--- src/rtl/cc_encoder.sv ---
// cc_encoder: MIDI Control Change transmitter. Sends one 3-byte CC message
// (status, controller, value) whenever a tracked synth parameter changes.
`default_nettype none

module cc_encoder #(
    parameter logic [3:0] CHANNEL = 4'd0
) (
    input  logic       clk,
    input  logic       rst,
    input  logic [6:0] wtb_num,
    input  logic [6:0] wfm_num,
    input  logic       wtb_load_req,
    input  logic [6:0] adsr_a,
    input  logic [6:0] adsr_d,
    input  logic [6:0] adsr_s,
    input  logic [6:0] adsr_r,
    output logic [7:0] tx_data,
    output logic       tx_valid,
    input  logic       tx_ready,
    output logic       busy
);

    typedef enum logic [1:0] {S_IDLE, S_STATUS, S_NUM, S_VAL} state_t;

    localparam logic [7:0] STATUS_BYTE = {4'hB, CHANNEL};

    state_t     state_q, state_d;
    logic [2:0] rr_q, rr_d;
    logic       load_pend_q, load_pend_d;
    logic [6:0] msg_num_q, msg_num_d;
    logic [6:0] msg_val_q, msg_val_d;
    logic [6:0] shadow_q [1:6];
    logic [6:0] shadow_d [1:6];
    logic       tx_valid_q, tx_valid_d;
    logic [7:0] tx_data_q, tx_data_d;

    logic [6:0] src_val [7];
    logic [6:0] cc_num  [7];
    logic [6:0] pending;
    logic       found;
    logic [2:0] sel;
    logic [3:0] idx;

    // Index 0 is the wavetable-load request; its value byte is always zero.
    always_comb begin
        src_val[0] = 7'd0;     cc_num[0] = 7'd112;
        src_val[1] = wtb_num;  cc_num[1] = 7'd110;
        src_val[2] = wfm_num;  cc_num[2] = 7'd111;
        src_val[3] = adsr_a;   cc_num[3] = 7'd73;
        src_val[4] = adsr_d;   cc_num[4] = 7'd75;
        src_val[5] = adsr_s;   cc_num[5] = 7'd64;
        src_val[6] = adsr_r;   cc_num[6] = 7'd72;
        pending[0] = load_pend_q;
        for (int i = 1; i < 7; i++) begin
            pending[i] = (src_val[i] != shadow_q[i]);
        end
    end

    always_comb begin
        found = 1'b0;
        sel   = 3'd0;
        idx   = 4'd0;
        for (int k = 0; k < 7; k++) begin
            idx = {1'b0, rr_q} + 4'(k);
            if (idx >= 4'd7) idx = idx - 4'd7;
            if (!found && pending[idx[2:0]]) begin
                found = 1'b1;
                sel   = idx[2:0];
            end
        end
    end

    always_comb begin
        state_d     = state_q;
        rr_d        = rr_q;
        load_pend_d = load_pend_q;
        msg_num_d   = msg_num_q;
        msg_val_d   = msg_val_q;
        tx_valid_d  = tx_valid_q;
        tx_data_d   = tx_data_q;
        for (int i = 1; i < 7; i++) shadow_d[i] = shadow_q[i];

        case (state_q)
            S_IDLE: begin
                if (found) begin
                    msg_num_d  = cc_num[sel];
                    msg_val_d  = src_val[sel];
                    if (sel == 3'd0) load_pend_d = 1'b0;
                    for (int i = 1; i < 7; i++) begin
                        if (sel == 3'(i)) shadow_d[i] = src_val[i];
                    end
                    rr_d       = (sel == 3'd6) ? 3'd0 : sel + 3'd1;
                    state_d    = S_STATUS;
                    tx_valid_d = 1'b1;
                    tx_data_d  = STATUS_BYTE;
                end
            end
            S_STATUS: begin
                if (tx_valid_q && tx_ready) begin
                    state_d   = S_NUM;
                    tx_data_d = {1'b0, msg_num_q};
                end
            end
            S_NUM: begin
                if (tx_valid_q && tx_ready) begin
                    state_d   = S_VAL;
                    tx_data_d = {1'b0, msg_val_q};
                end
            end
            default: begin
                if (tx_valid_q && tx_ready) begin
                    state_d    = S_IDLE;
                    tx_valid_d = 1'b0;
                    tx_data_d  = 8'd0;
                end
            end
        endcase

        // A request arriving in the same cycle as a load capture must not be lost.
        if (wtb_load_req) load_pend_d = 1'b1;
    end

    always_ff @(posedge clk or negedge rst) begin
        if (!rst) begin
            state_q     <= S_IDLE;
            rr_q        <= 3'd0;
            load_pend_q <= 1'b0;
            msg_num_q   <= 7'd0;
            msg_val_q   <= 7'd0;
            tx_valid_q  <= 1'b0;
            tx_data_q   <= 8'd0;
            for (int i = 1; i < 7; i++) shadow_q[i] <= 7'd0;
            shadow_q[5] <= 7'd127;
        end else begin
            state_q     <= state_d;
            rr_q        <= rr_d;
            load_pend_q <= load_pend_d;
            msg_num_q   <= msg_num_d;
            msg_val_q   <= msg_val_d;
            tx_valid_q  <= tx_valid_d;
            tx_data_q   <= tx_data_d;
            for (int i = 1; i < 7; i++) shadow_q[i] <= shadow_d[i];
        end
    end

    assign tx_valid = tx_valid_q;
    assign tx_data  = tx_data_q;
    assign busy     = (state_q != S_IDLE);

endmodule

`default_nettype wire

--- config.mk ---
export PLATFORM = ihp-sg13g2
export DESIGN_NAME = cc_encoder
export DESIGN_NICKNAME = d
export VERILOG_FILES = /design/src/rtl/cc_encoder.sv
export SDC_FILE = /design/constraint.sdc
export NUM_CORES = 1
export LEC_CHECK = 0
export ABC_AREA = 1
export BUFFER_PORTS_ARGS = -buffer_cell sg13g2_buf_2
export CORE_MARGIN = 20
export CORE_UTILIZATION = 40
export DETAILED_ROUTE_END_ITERATION = 10
export PLACE_DENSITY = 0.69
export SYNTH_ARGS = -nofsm -noshare
export SYNTH_HDL_FRONTEND = slang
export SYNTH_SLANG_ARGS = --single-unit
--- constraint.sdc ---
create_clock -name clk -period 6.7 [get_ports clk]
set_clock_uncertainty 0.1 [all_clocks]
set_input_delay 2.01 -clock clk [delete_from_list [all_inputs] [get_ports clk]]
set_output_delay 2.01 -clock clk [all_outputs]
set_load 0.01 [all_outputs]
==> impl_metrics.ini, run 1 <==
[grt]
grt_pass1_vias = 4506
track_usage_pct = 7.14
antenna_found_initial = 0
grt_pass1_wl_um = 29100
grt_overflow = 0
grt_max_degree = 17

[clock_tree]
clock-sinks = 71
clockBufferDepth = 2
cts_setup_buffers = 0
cts_buffers = 17
insertion_delay_ns = 0.30
clk_pin_slew_worst_paths_ns = 0.03
cts_tree = built
hold_buffers = 0
h-tree-depth = 4
root_buffer = buf_8
cts_resized = 0

[job]
cap_viol_max_count = 0

[routing]
avgRoutedWirePerCell_um = 25.4
drt-total-wl_um = 18400
dr.pass1.iters = 5
vias = 4469
drc = 0
ant_nets = 0
drt_iter0_drc = 274
avgViaCountPerCell = 6.17

[sta]
max-slew-margin-rel_pct = 83.4
fmax_mhz = 214
slew_violations = 0
drv_fanout = 1
fin_tns_setup_ns = 0
tightest_slew_ns = 0.417
rsz0062_at_grt = false
finalCritPeriodShare_pct = 69.7
hold_viol_final = 0
fin_crit_ns = 4.67
finalSetupViolCount = 0

[synth]
synth_comb_area_leader = simple AND/OR/NAND/NOR gates
ys_ff_latch = 71
synthMostInstantiatedCell = nand2_1
synth_xor_area_share_pct = 7.11
ys_top_cells_by_area = dfrbpq_1 (40%), nand2_1 (11%), nor2_1 (5.9%), mux2_1 (5.8%), nand3_1 (5.1%)
yosys.area.top_type = dfrbpq_1
synthCells = 632
yosysTopAreaCellShare_pct = 39.6
avgSynthCellArea_sq_um = 13.9
synth_seq_area_share_pct = 39.6
ys_top_cells_by_count = nand2_1 (131), dfrbpq_1 (71), nor2_1 (71), nand3_1 (49)
yosys.area_share.simple_pct = 31.4
synth-compound-area-share_pct = 9.67
synth.mux.area_fraction_pct = 5.79
synth_nets = 678
synth_area_sq_um = 8780
yosysUniqueCellTypes = 30
ys_warn_count = 1
synthFlopType = dfrbpq_1

[placed_design]
numPortBuffers = 55
routabilityCongestion = 0.532
dpl.hpwl_um = 15000

[layout]
drive_gt1_share_pct = 17.1
syn_to_final_growth_pct = 14.4
diodes = 0
final_net_count = 763
nFillCells = 1283

[worst_setup_path]
worstPathArrival_ns = 4.75
critPathMaxFanout = 8
crit_path_start_kind = primary input
reg2reg_slack_ns = 3.49
end_kind = flop
crit_type = primary input to flop
required_ns = 6.77

[floorplanning]
die_h_um = 188
taps = 0
rows = 38
start_util_pct = 41.3
die_x_um = 188
ios = 56
dieArea_sq_um = 35400
core_sq_um = 21200

[outcome]
status = finished, violations left
violations = fanout limit

[min_path]
holdCritPathClass = flop to flop
[metrics by stage]
step           utilization [%]  hold slack, ns  worst slack (ns)  std cells  cell area [sq um]
2_1_floorplan                -           0.164              2.56        632               8780
3_3_place_gp              43.5           0.176              1.83        698               9250
3_5_place_dp              43.5           0.181              1.79        698               9250
4_1_cts                   47.3           0.191              2.07        724              10000
5_1_grt                   47.3           0.214              1.79        724              10000
6_report                  47.3           0.190              2.03        724              10000
[final cells by class]
cell class,instances,area (sq um),area share (%)
Multi-Input combinational cell,489,4740,47.2
Inverter,54,323,3.21
Clock inverter,9,49.0,0.488
Clock buffer,17,749,7.46
Sequential cell,71,3480,34.6
Timing Repair Buffer,84,709,7.06
[critical path, cell delays in order]
cell and delay (ns):
buf_2 0.08, xnor2_1 0.10, nand2_1 0.06, nor2_1 0.08
nand2_1 0.28, a21oi_1 0.17, nor2b_1 0.15, nor2_2 0.08
nor3_2 0.22, nand3_1 0.27, nor2_2 0.16, nand3_1 0.14
inv_1 0.06, nor2_2 0.07, buf_1 0.11, nor2_2 0.08
inv_1 0.06, nor2_1 0.33, mux2_1 0.25
[kinds of logic (layout without fill, tap and decap cells)]
logic type / Yosys count / in the layout
mux: 28 / 28
compound gates: 86 / 86
simple gates: 332 / 332
flops: 71 / 71
buf+inv: 72 / 164
xor+xnor: 43 / 43
[placed cells by master, fill, tap and decap left out]
cell type / instances
nand2b_1: 3
a221oi_1: 2
nand2_1: 131
nor3_1: 14
mux2_1: 28
inv_4: 1
nor2_1: 71
dfrbpq_1: 71
a21oi_2: 5
buf_16: 16
o21ai_1: 20
buf_2: 55
nand3b_1: 3
nor2b_1: 17
nand3_1: 49
nor2_2: 26
nand4_1: 5
inv_1: 55
a21oi_1: 46
xor2_1: 14
nand2b_2: 1
inv_8: 1
a21o_1: 4
buf_8: 1
nand2_2: 9
buf_1: 29
inv_2: 6
a22oi_1: 9
xnor2_1: 29
nor3_2: 3
[worst paths after layout]
kind                            startpoint      endpoint  cells after the start
worst max-delay path             adsr_r[2]  shadow_q[27]                     19
worst min-delay path            tx_data[5]    tx_data[5]                      2
worst max register to register     rr_q[2]  shadow_q[27]                     20
worst min register to register  tx_data[5]    tx_data[5]                      2
max in group asynchronous              rst  shadow_q[22]                      5
min in group asynchronous              rst  shadow_q[20]                      1
[registers in the layout, summed over array words and instances (netlist names)]
name,cells
tx_data,8
msg_val_q,7
state_q,2
tx_valid,1
rr_q,3
load_pend_q,1
msg_num_q,7
shadow_q,42
[metal layers]
layer	wire (um)	GRT usage, %	vias to the layer above
Metal3	7700	10.7	122
Metal4	672	0	0
Metal5	0	0	-
Metal2	10000	18.8	2043
Metal1	-	-	2304
Power of run 1 is left out: the tool's default activity adds up to more than one toggle a clock period on the data nets, which glitch-free logic cannot reach.
==> run 2, diff against run 1 <==
==> constraint.sdc (replaced) <==
create_clock -name clk -period 4.5 [get_ports clk]
set_clock_uncertainty 0.1 [all_clocks]
set_input_delay 1.35 -clock clk [delete_from_list [all_inputs] [get_ports clk]]
set_output_delay 1.35 -clock clk [all_outputs]
set_load 0.01 [all_outputs]
==> run 2 against run 1 <==
The flow still finishes with violations (fanout limit). Final area rose by 0.22%. Non-clock buffer count rose by 3. Sequential share of layout area down 0.075 points. Via count up 2.1%. Global-route usage about the same. Critical endpoint is now shadow_q[1]. Largest cell class unchanged.
==> impl_metrics.ini, run 2 (synthesized netlist as in run 1, its figures left out) <==
[layout]
final_common_cell = nand2_1
largest_reg_flops = 42
layout_common_cells = nand2_1 (131), nor2_1 (71), dfrbpq_1 (71)
final_net_count = 766
regArea_sq_um = 3480
nFillCells = 1291
syn_to_final_growth_pct = 14.7
design_area_sq_um = 10100
utilization_pct = 47.4
drive_gt1_share_pct = 17.1
multi_input_area_sq_um = 4740
diodes = 0
regMostFlops = shadow_q

[floorplanning]
taps = 0
core_sq_um = 21200
ios = 56
dieArea_sq_um = 35400
rows = 38
start_util_pct = 41.3
die_x_um = 188
die_h_um = 188

[sta]
max-slew-margin-rel_pct = 86.8
hold_ws_ns = 0.182
finalSetupViolCount = 0
setup_ws_ns = 0.579
fin_crit_ns = 3.92
rsz0062_at_grt = false
finalCritPeriodShare_pct = 87.1
fmax_mhz = 255
hold_viol_final = 0
fin_tns_setup_ns = 0
slew_violations = 0
tightest_slew_ns = 0.331
drv_fanout = 1

[worst_setup_path]
crit_path_start_kind = primary input
cp_common_cell = nor2_1
critPathMaxFanout = 8
crit_type = primary input to flop
end_kind = flop
cpMaxStageDelayCell = nor2_1
cp_top_family = simple AND/OR/NAND/NOR gates
critPathMaxStageDelay_ns = 0.31
required_ns = 4.57
worstPathArrival_ns = 3.99
cp_num_buf_inv = 2
crit_chain = buf_2 -> xnor2_1 -> nand2_1 -> nor2b_1 -> nand2_1 -> nor2_1 -> nor3_1 -> nor2b_1 -> nor2_1 -> nor3_2 -> nand3_1 -> nor2_2 -> nand3_1 -> nand2_2 -> nand2_1 -> nor2_1 -> buf_1 -> nor2_1 -> a21oi_1

[grt]
grt_pass1_vias = 4527
antenna_found_initial = 0
track_usage_pct = 7.12
grt_max_degree = 17
grt_overflow = 0
grt_pass1_wl_um = 29500

[clock_tree]
clock-sinks = 71
h-tree-depth = 4
cts_setup_buffers = 0
cts_resized = 0
root_buffer = buf_8
cts_tree = built
clk_pin_slew_worst_paths_ns = 0.03
hold_buffers = 0
clockBufferDepth = 2
cts_buffers = 17
insertion_delay_ns = 0.29

[placed_design]
placedInstanceArea_sq_um = 9270
dpl.hpwl_um = 15200
routabilityCongestion = 0.538
dp_slack_ns = 0.266
numPortBuffers = 55

[power]
irDropWorstVdd_mv = 7.33
p_leak_nw = 750
power_density_nw_per_um2 = 386

[routing]
ant_nets = 0
route.metal4.wl_um = 1100
avgViaCountPerCell = 6.27
wl_metal3_um = 7660
drc = 0
drt_iter0_drc = 271
vias = 4561
dr.pass1.iters = 5
wirelength_metal2_um = 9940
avgRoutedWirePerCell_um = 25.8
drt-total-wl_um = 18700

[min_path]
holdCritPathClass = flop to flop

[outcome]
status = finished, violations left
violations = fanout limit

[job]
cap_viol_max_count = 0
==> run 2: power by group <==
group	switching [mW]	internal (mW)	total, mW
sequential	0.125	1.27	1.40
clock	0.223	0.537	0.760
combinational	1.09	0.642	1.73
total	1.43	2.45	3.89
==> run 2: worst register-to-register path: stages, from the launching register on <==
cell	delay [ns]
dfrbpq_1	0.18
buf_1	0.16
nor2_2	0.22
inv_1	0.07
nand2_1	0.08
nand2b_2	0.11
o21ai_1	0.14
nand2_1	0.08
nor2b_1	0.06
nor2b_1	0.04
nor2_1	0.16
nor3_2	0.14
nand3_1	0.13
nor2_2	0.08
nand3_1	0.06
inv_1	0.04
nor2_1	0.25
buf_1	0.16
nand2_1	0.14
nor2_1	0.31
buf_1	0.20
nor2_1	0.05
a21oi_1	0.06
==> run 2: layout make-up <==
type / instances / share of cell area, %
Sequential cell: 71 / 34.5
Inverter: 54 / 3.21
Multi-Input combinational cell: 489 / 47.1
Timing Repair Buffer: 87 / 7.26
Clock buffer: 17 / 7.44
Clock inverter: 9 / 0.487
==> run 2: routing by layer <==
layer / GRT usage, % / part of all wire (%)
Metal4: 0.0251 / 5.9
Metal3: 10.7 / 41
Metal2: 18.7 / 53
Metal5: 0 / 0.13
==> run 2: final timing paths <==
path	depth (start not counted)	startpoint	slack [ns]	to
max reg2reg	22	rr_q[1]	1.36	shadow_q[1]
max in group asynchronous	4	rst	2.34	msg_num_q[1]
min in group asynchronous	1	rst	1.16	shadow_q[15]
min reg2reg	1	msg_num_q[6]	0.18	msg_num_q[6]
max	19	adsr_d[6]	0.58	shadow_q[1]
min	1	msg_num_q[6]	0.18	msg_num_q[6]
==> run 2: metrics by stage <==
step	total power, mW	instances
after floorplan	2.71	632
after global placement	3.07	701
after detailed placement	3.11	701
after CTS	3.89	727
after global routing	4.13	727
final	3.89	727
No activity file was read; power rests on OpenSTA's default activity.
==> run 3, diff against run 2 <==
==> constraint.sdc (replaced) <==
create_clock -name clk -period 5.1 [get_ports clk]
set_clock_uncertainty 0.1 [all_clocks]
set_input_delay 1.53 -clock clk [delete_from_list [all_inputs] [get_ports clk]]
set_output_delay 1.53 -clock clk [all_outputs]
set_load 0.01 [all_outputs]
==> run 3 against run 2 <==
The run still ends with fanout limit unresolved. Worst setup slack better by 0.27 ns. Worst hold slack gained 0.010 ns. Critical path type unchanged. Highest routed layer unchanged. Critical endpoint is now shadow_q[7]. Sequential share of layout area grew 0.075 points. Non-clock buffer count decreased by 3.
==> impl_metrics.ini, run 3 (synthesized netlist as in run 1, its figures left out) <==
[layout]
nFillCells = 1283
regMostFlops = shadow_q
final_common_cell = nand2_1
diodes = 0
regArea_sq_um = 3480
drive_gt1_share_pct = 17.1
final_net_count = 763
syn_to_final_growth_pct = 14.4
multi_input_area_sq_um = 4740
largest_reg_flops = 42
layout_common_cells = nand2_1 (131), nor2_1 (71), dfrbpq_1 (71)

[sta]
slew_violations = 0
hold_viol_final = 0
fin_crit_ns = 4.25
max-slew-margin-rel_pct = 83.1
fin_tns_setup_ns = 0
fmax_mhz = 235
tightest_slew_ns = 0.423
finalSetupViolCount = 0
finalCritPeriodShare_pct = 83.3
rsz0062_at_grt = false
drv_fanout = 1

[floorplanning]
die_x_um = 188
die_h_um = 188
rows = 38
start_util_pct = 41.3
ios = 56
core_sq_um = 21200
taps = 0
dieArea_sq_um = 35400

[clock_tree]
h-tree-depth = 4
cts_tree = built
clock-sinks = 71
hold_buffers = 0
insertion_delay_ns = 0.29
cts_resized = 0
root_buffer = buf_8
clockBufferDepth = 2
clk_pin_slew_worst_paths_ns = 0.03
cts_setup_buffers = 0
cts_buffers = 17

[grt]
grt_pass1_wl_um = 29800
track_usage_pct = 7.31
antenna_found_initial = 0
grt_max_degree = 17
grt_overflow = 0
grt_pass1_vias = 4588

[worst_setup_path]
cp-startpoint = adsr_r[2]
critPathMaxStageDelay_ns = 0.29
required_ns = 5.17
critPathMaxFanout = 8
reg2reg_from = rr_q[1]
cp_top_family = simple AND/OR/NAND/NOR gates
crit_type = primary input to flop
crit_chain = buf_2 -> xnor2_1 -> nand2_1 -> nor2_1 -> nand2_1 -> a21oi_1 -> nor2b_1 -> nor2_2 -> nor3_2 -> nand3_1 -> nor2_2 -> nand3_1 -> nand2_1 -> inv_1 -> nor2_2 -> buf_1 -> buf_1 -> nor2_1 -> a21oi_1
cp_num_buf_inv = 4
crit_path_start_kind = primary input
cpMaxStageDelayCell = nand3_1
worstPathArrival_ns = 4.32
end_kind = flop

[placed_design]
dpl.hpwl_um = 15300
routabilityCongestion = 0.530
numPortBuffers = 55

[min_path]
worstHoldStart = tx_data[5]
holdCritPathClass = flop to flop

[routing]
avgViaCountPerCell = 6.23
dr.pass1.iters = 4
drc = 0
drt-total-wl_um = 19000
vias = 4511
drt_iter0_drc = 262
avgRoutedWirePerCell_um = 26.3
ant_nets = 0

[job]
cap_viol_max_count = 0

[outcome]
status = finished, violations left
violations = fanout limit
==> run 3: per-layer routing <==
metal	GRT usage (%)	up-vias	wire length (um)
Metal2	19.0	2029	10100
Metal3	10.7	177	7740
Metal5	0	-	65
Metal1	-	2299	-
Metal4	0.528	6	1070
==> run 3: metrics by stage <==
step           hold slack (ns)  instances  util, %  setup slack [ns]  instance area, sq um
2_1_floorplan            0.164        632        -              1.44                  8780
3_5_place_dp             0.181        698     43.5             0.607                  9250
5_1_grt                  0.205        724     47.3             0.588                 10000
3_3_place_gp             0.176        698     43.5             0.705                  9250
4_1_cts                  0.190        724     47.3             0.900                 10000
6_report                 0.192        724     47.3             0.851                 10000
==> run 3: worst reg2reg max path: cells and delay by family, from the launching register on <==
family          cells  stage delay [ns]
mux                 1             0.20
buf+inv             5             0.70
compound gates      1             0.14
flops               1             0.17
simple gates       14             1.81
==> run 3: path summary, 6_finish.rpt <==
path / to / slack (ns) / cells past startpoint
max: shadow_q[7] / 0.85 / 19
min: tx_data[5] / 0.19 / 2
max reg2reg: shadow_q[2] / 1.86 / 21
min reg2reg: tx_data[5] / 0.19 / 2
max in group asynchronous: shadow_q[40] / 2.69 / 4
min in group asynchronous: shadow_q[2] / 1.39 / 1
==> run 3: cell type report <==
type                       count  area share, %
clock inverter                 9          0.488
clock buffer                  17           7.46
sequential                    71           34.6
multi-input combinational    489           47.2
timing repair buffer          84           7.06
inverter                      54           3.21
Power of run 3 is left out for the same reason.
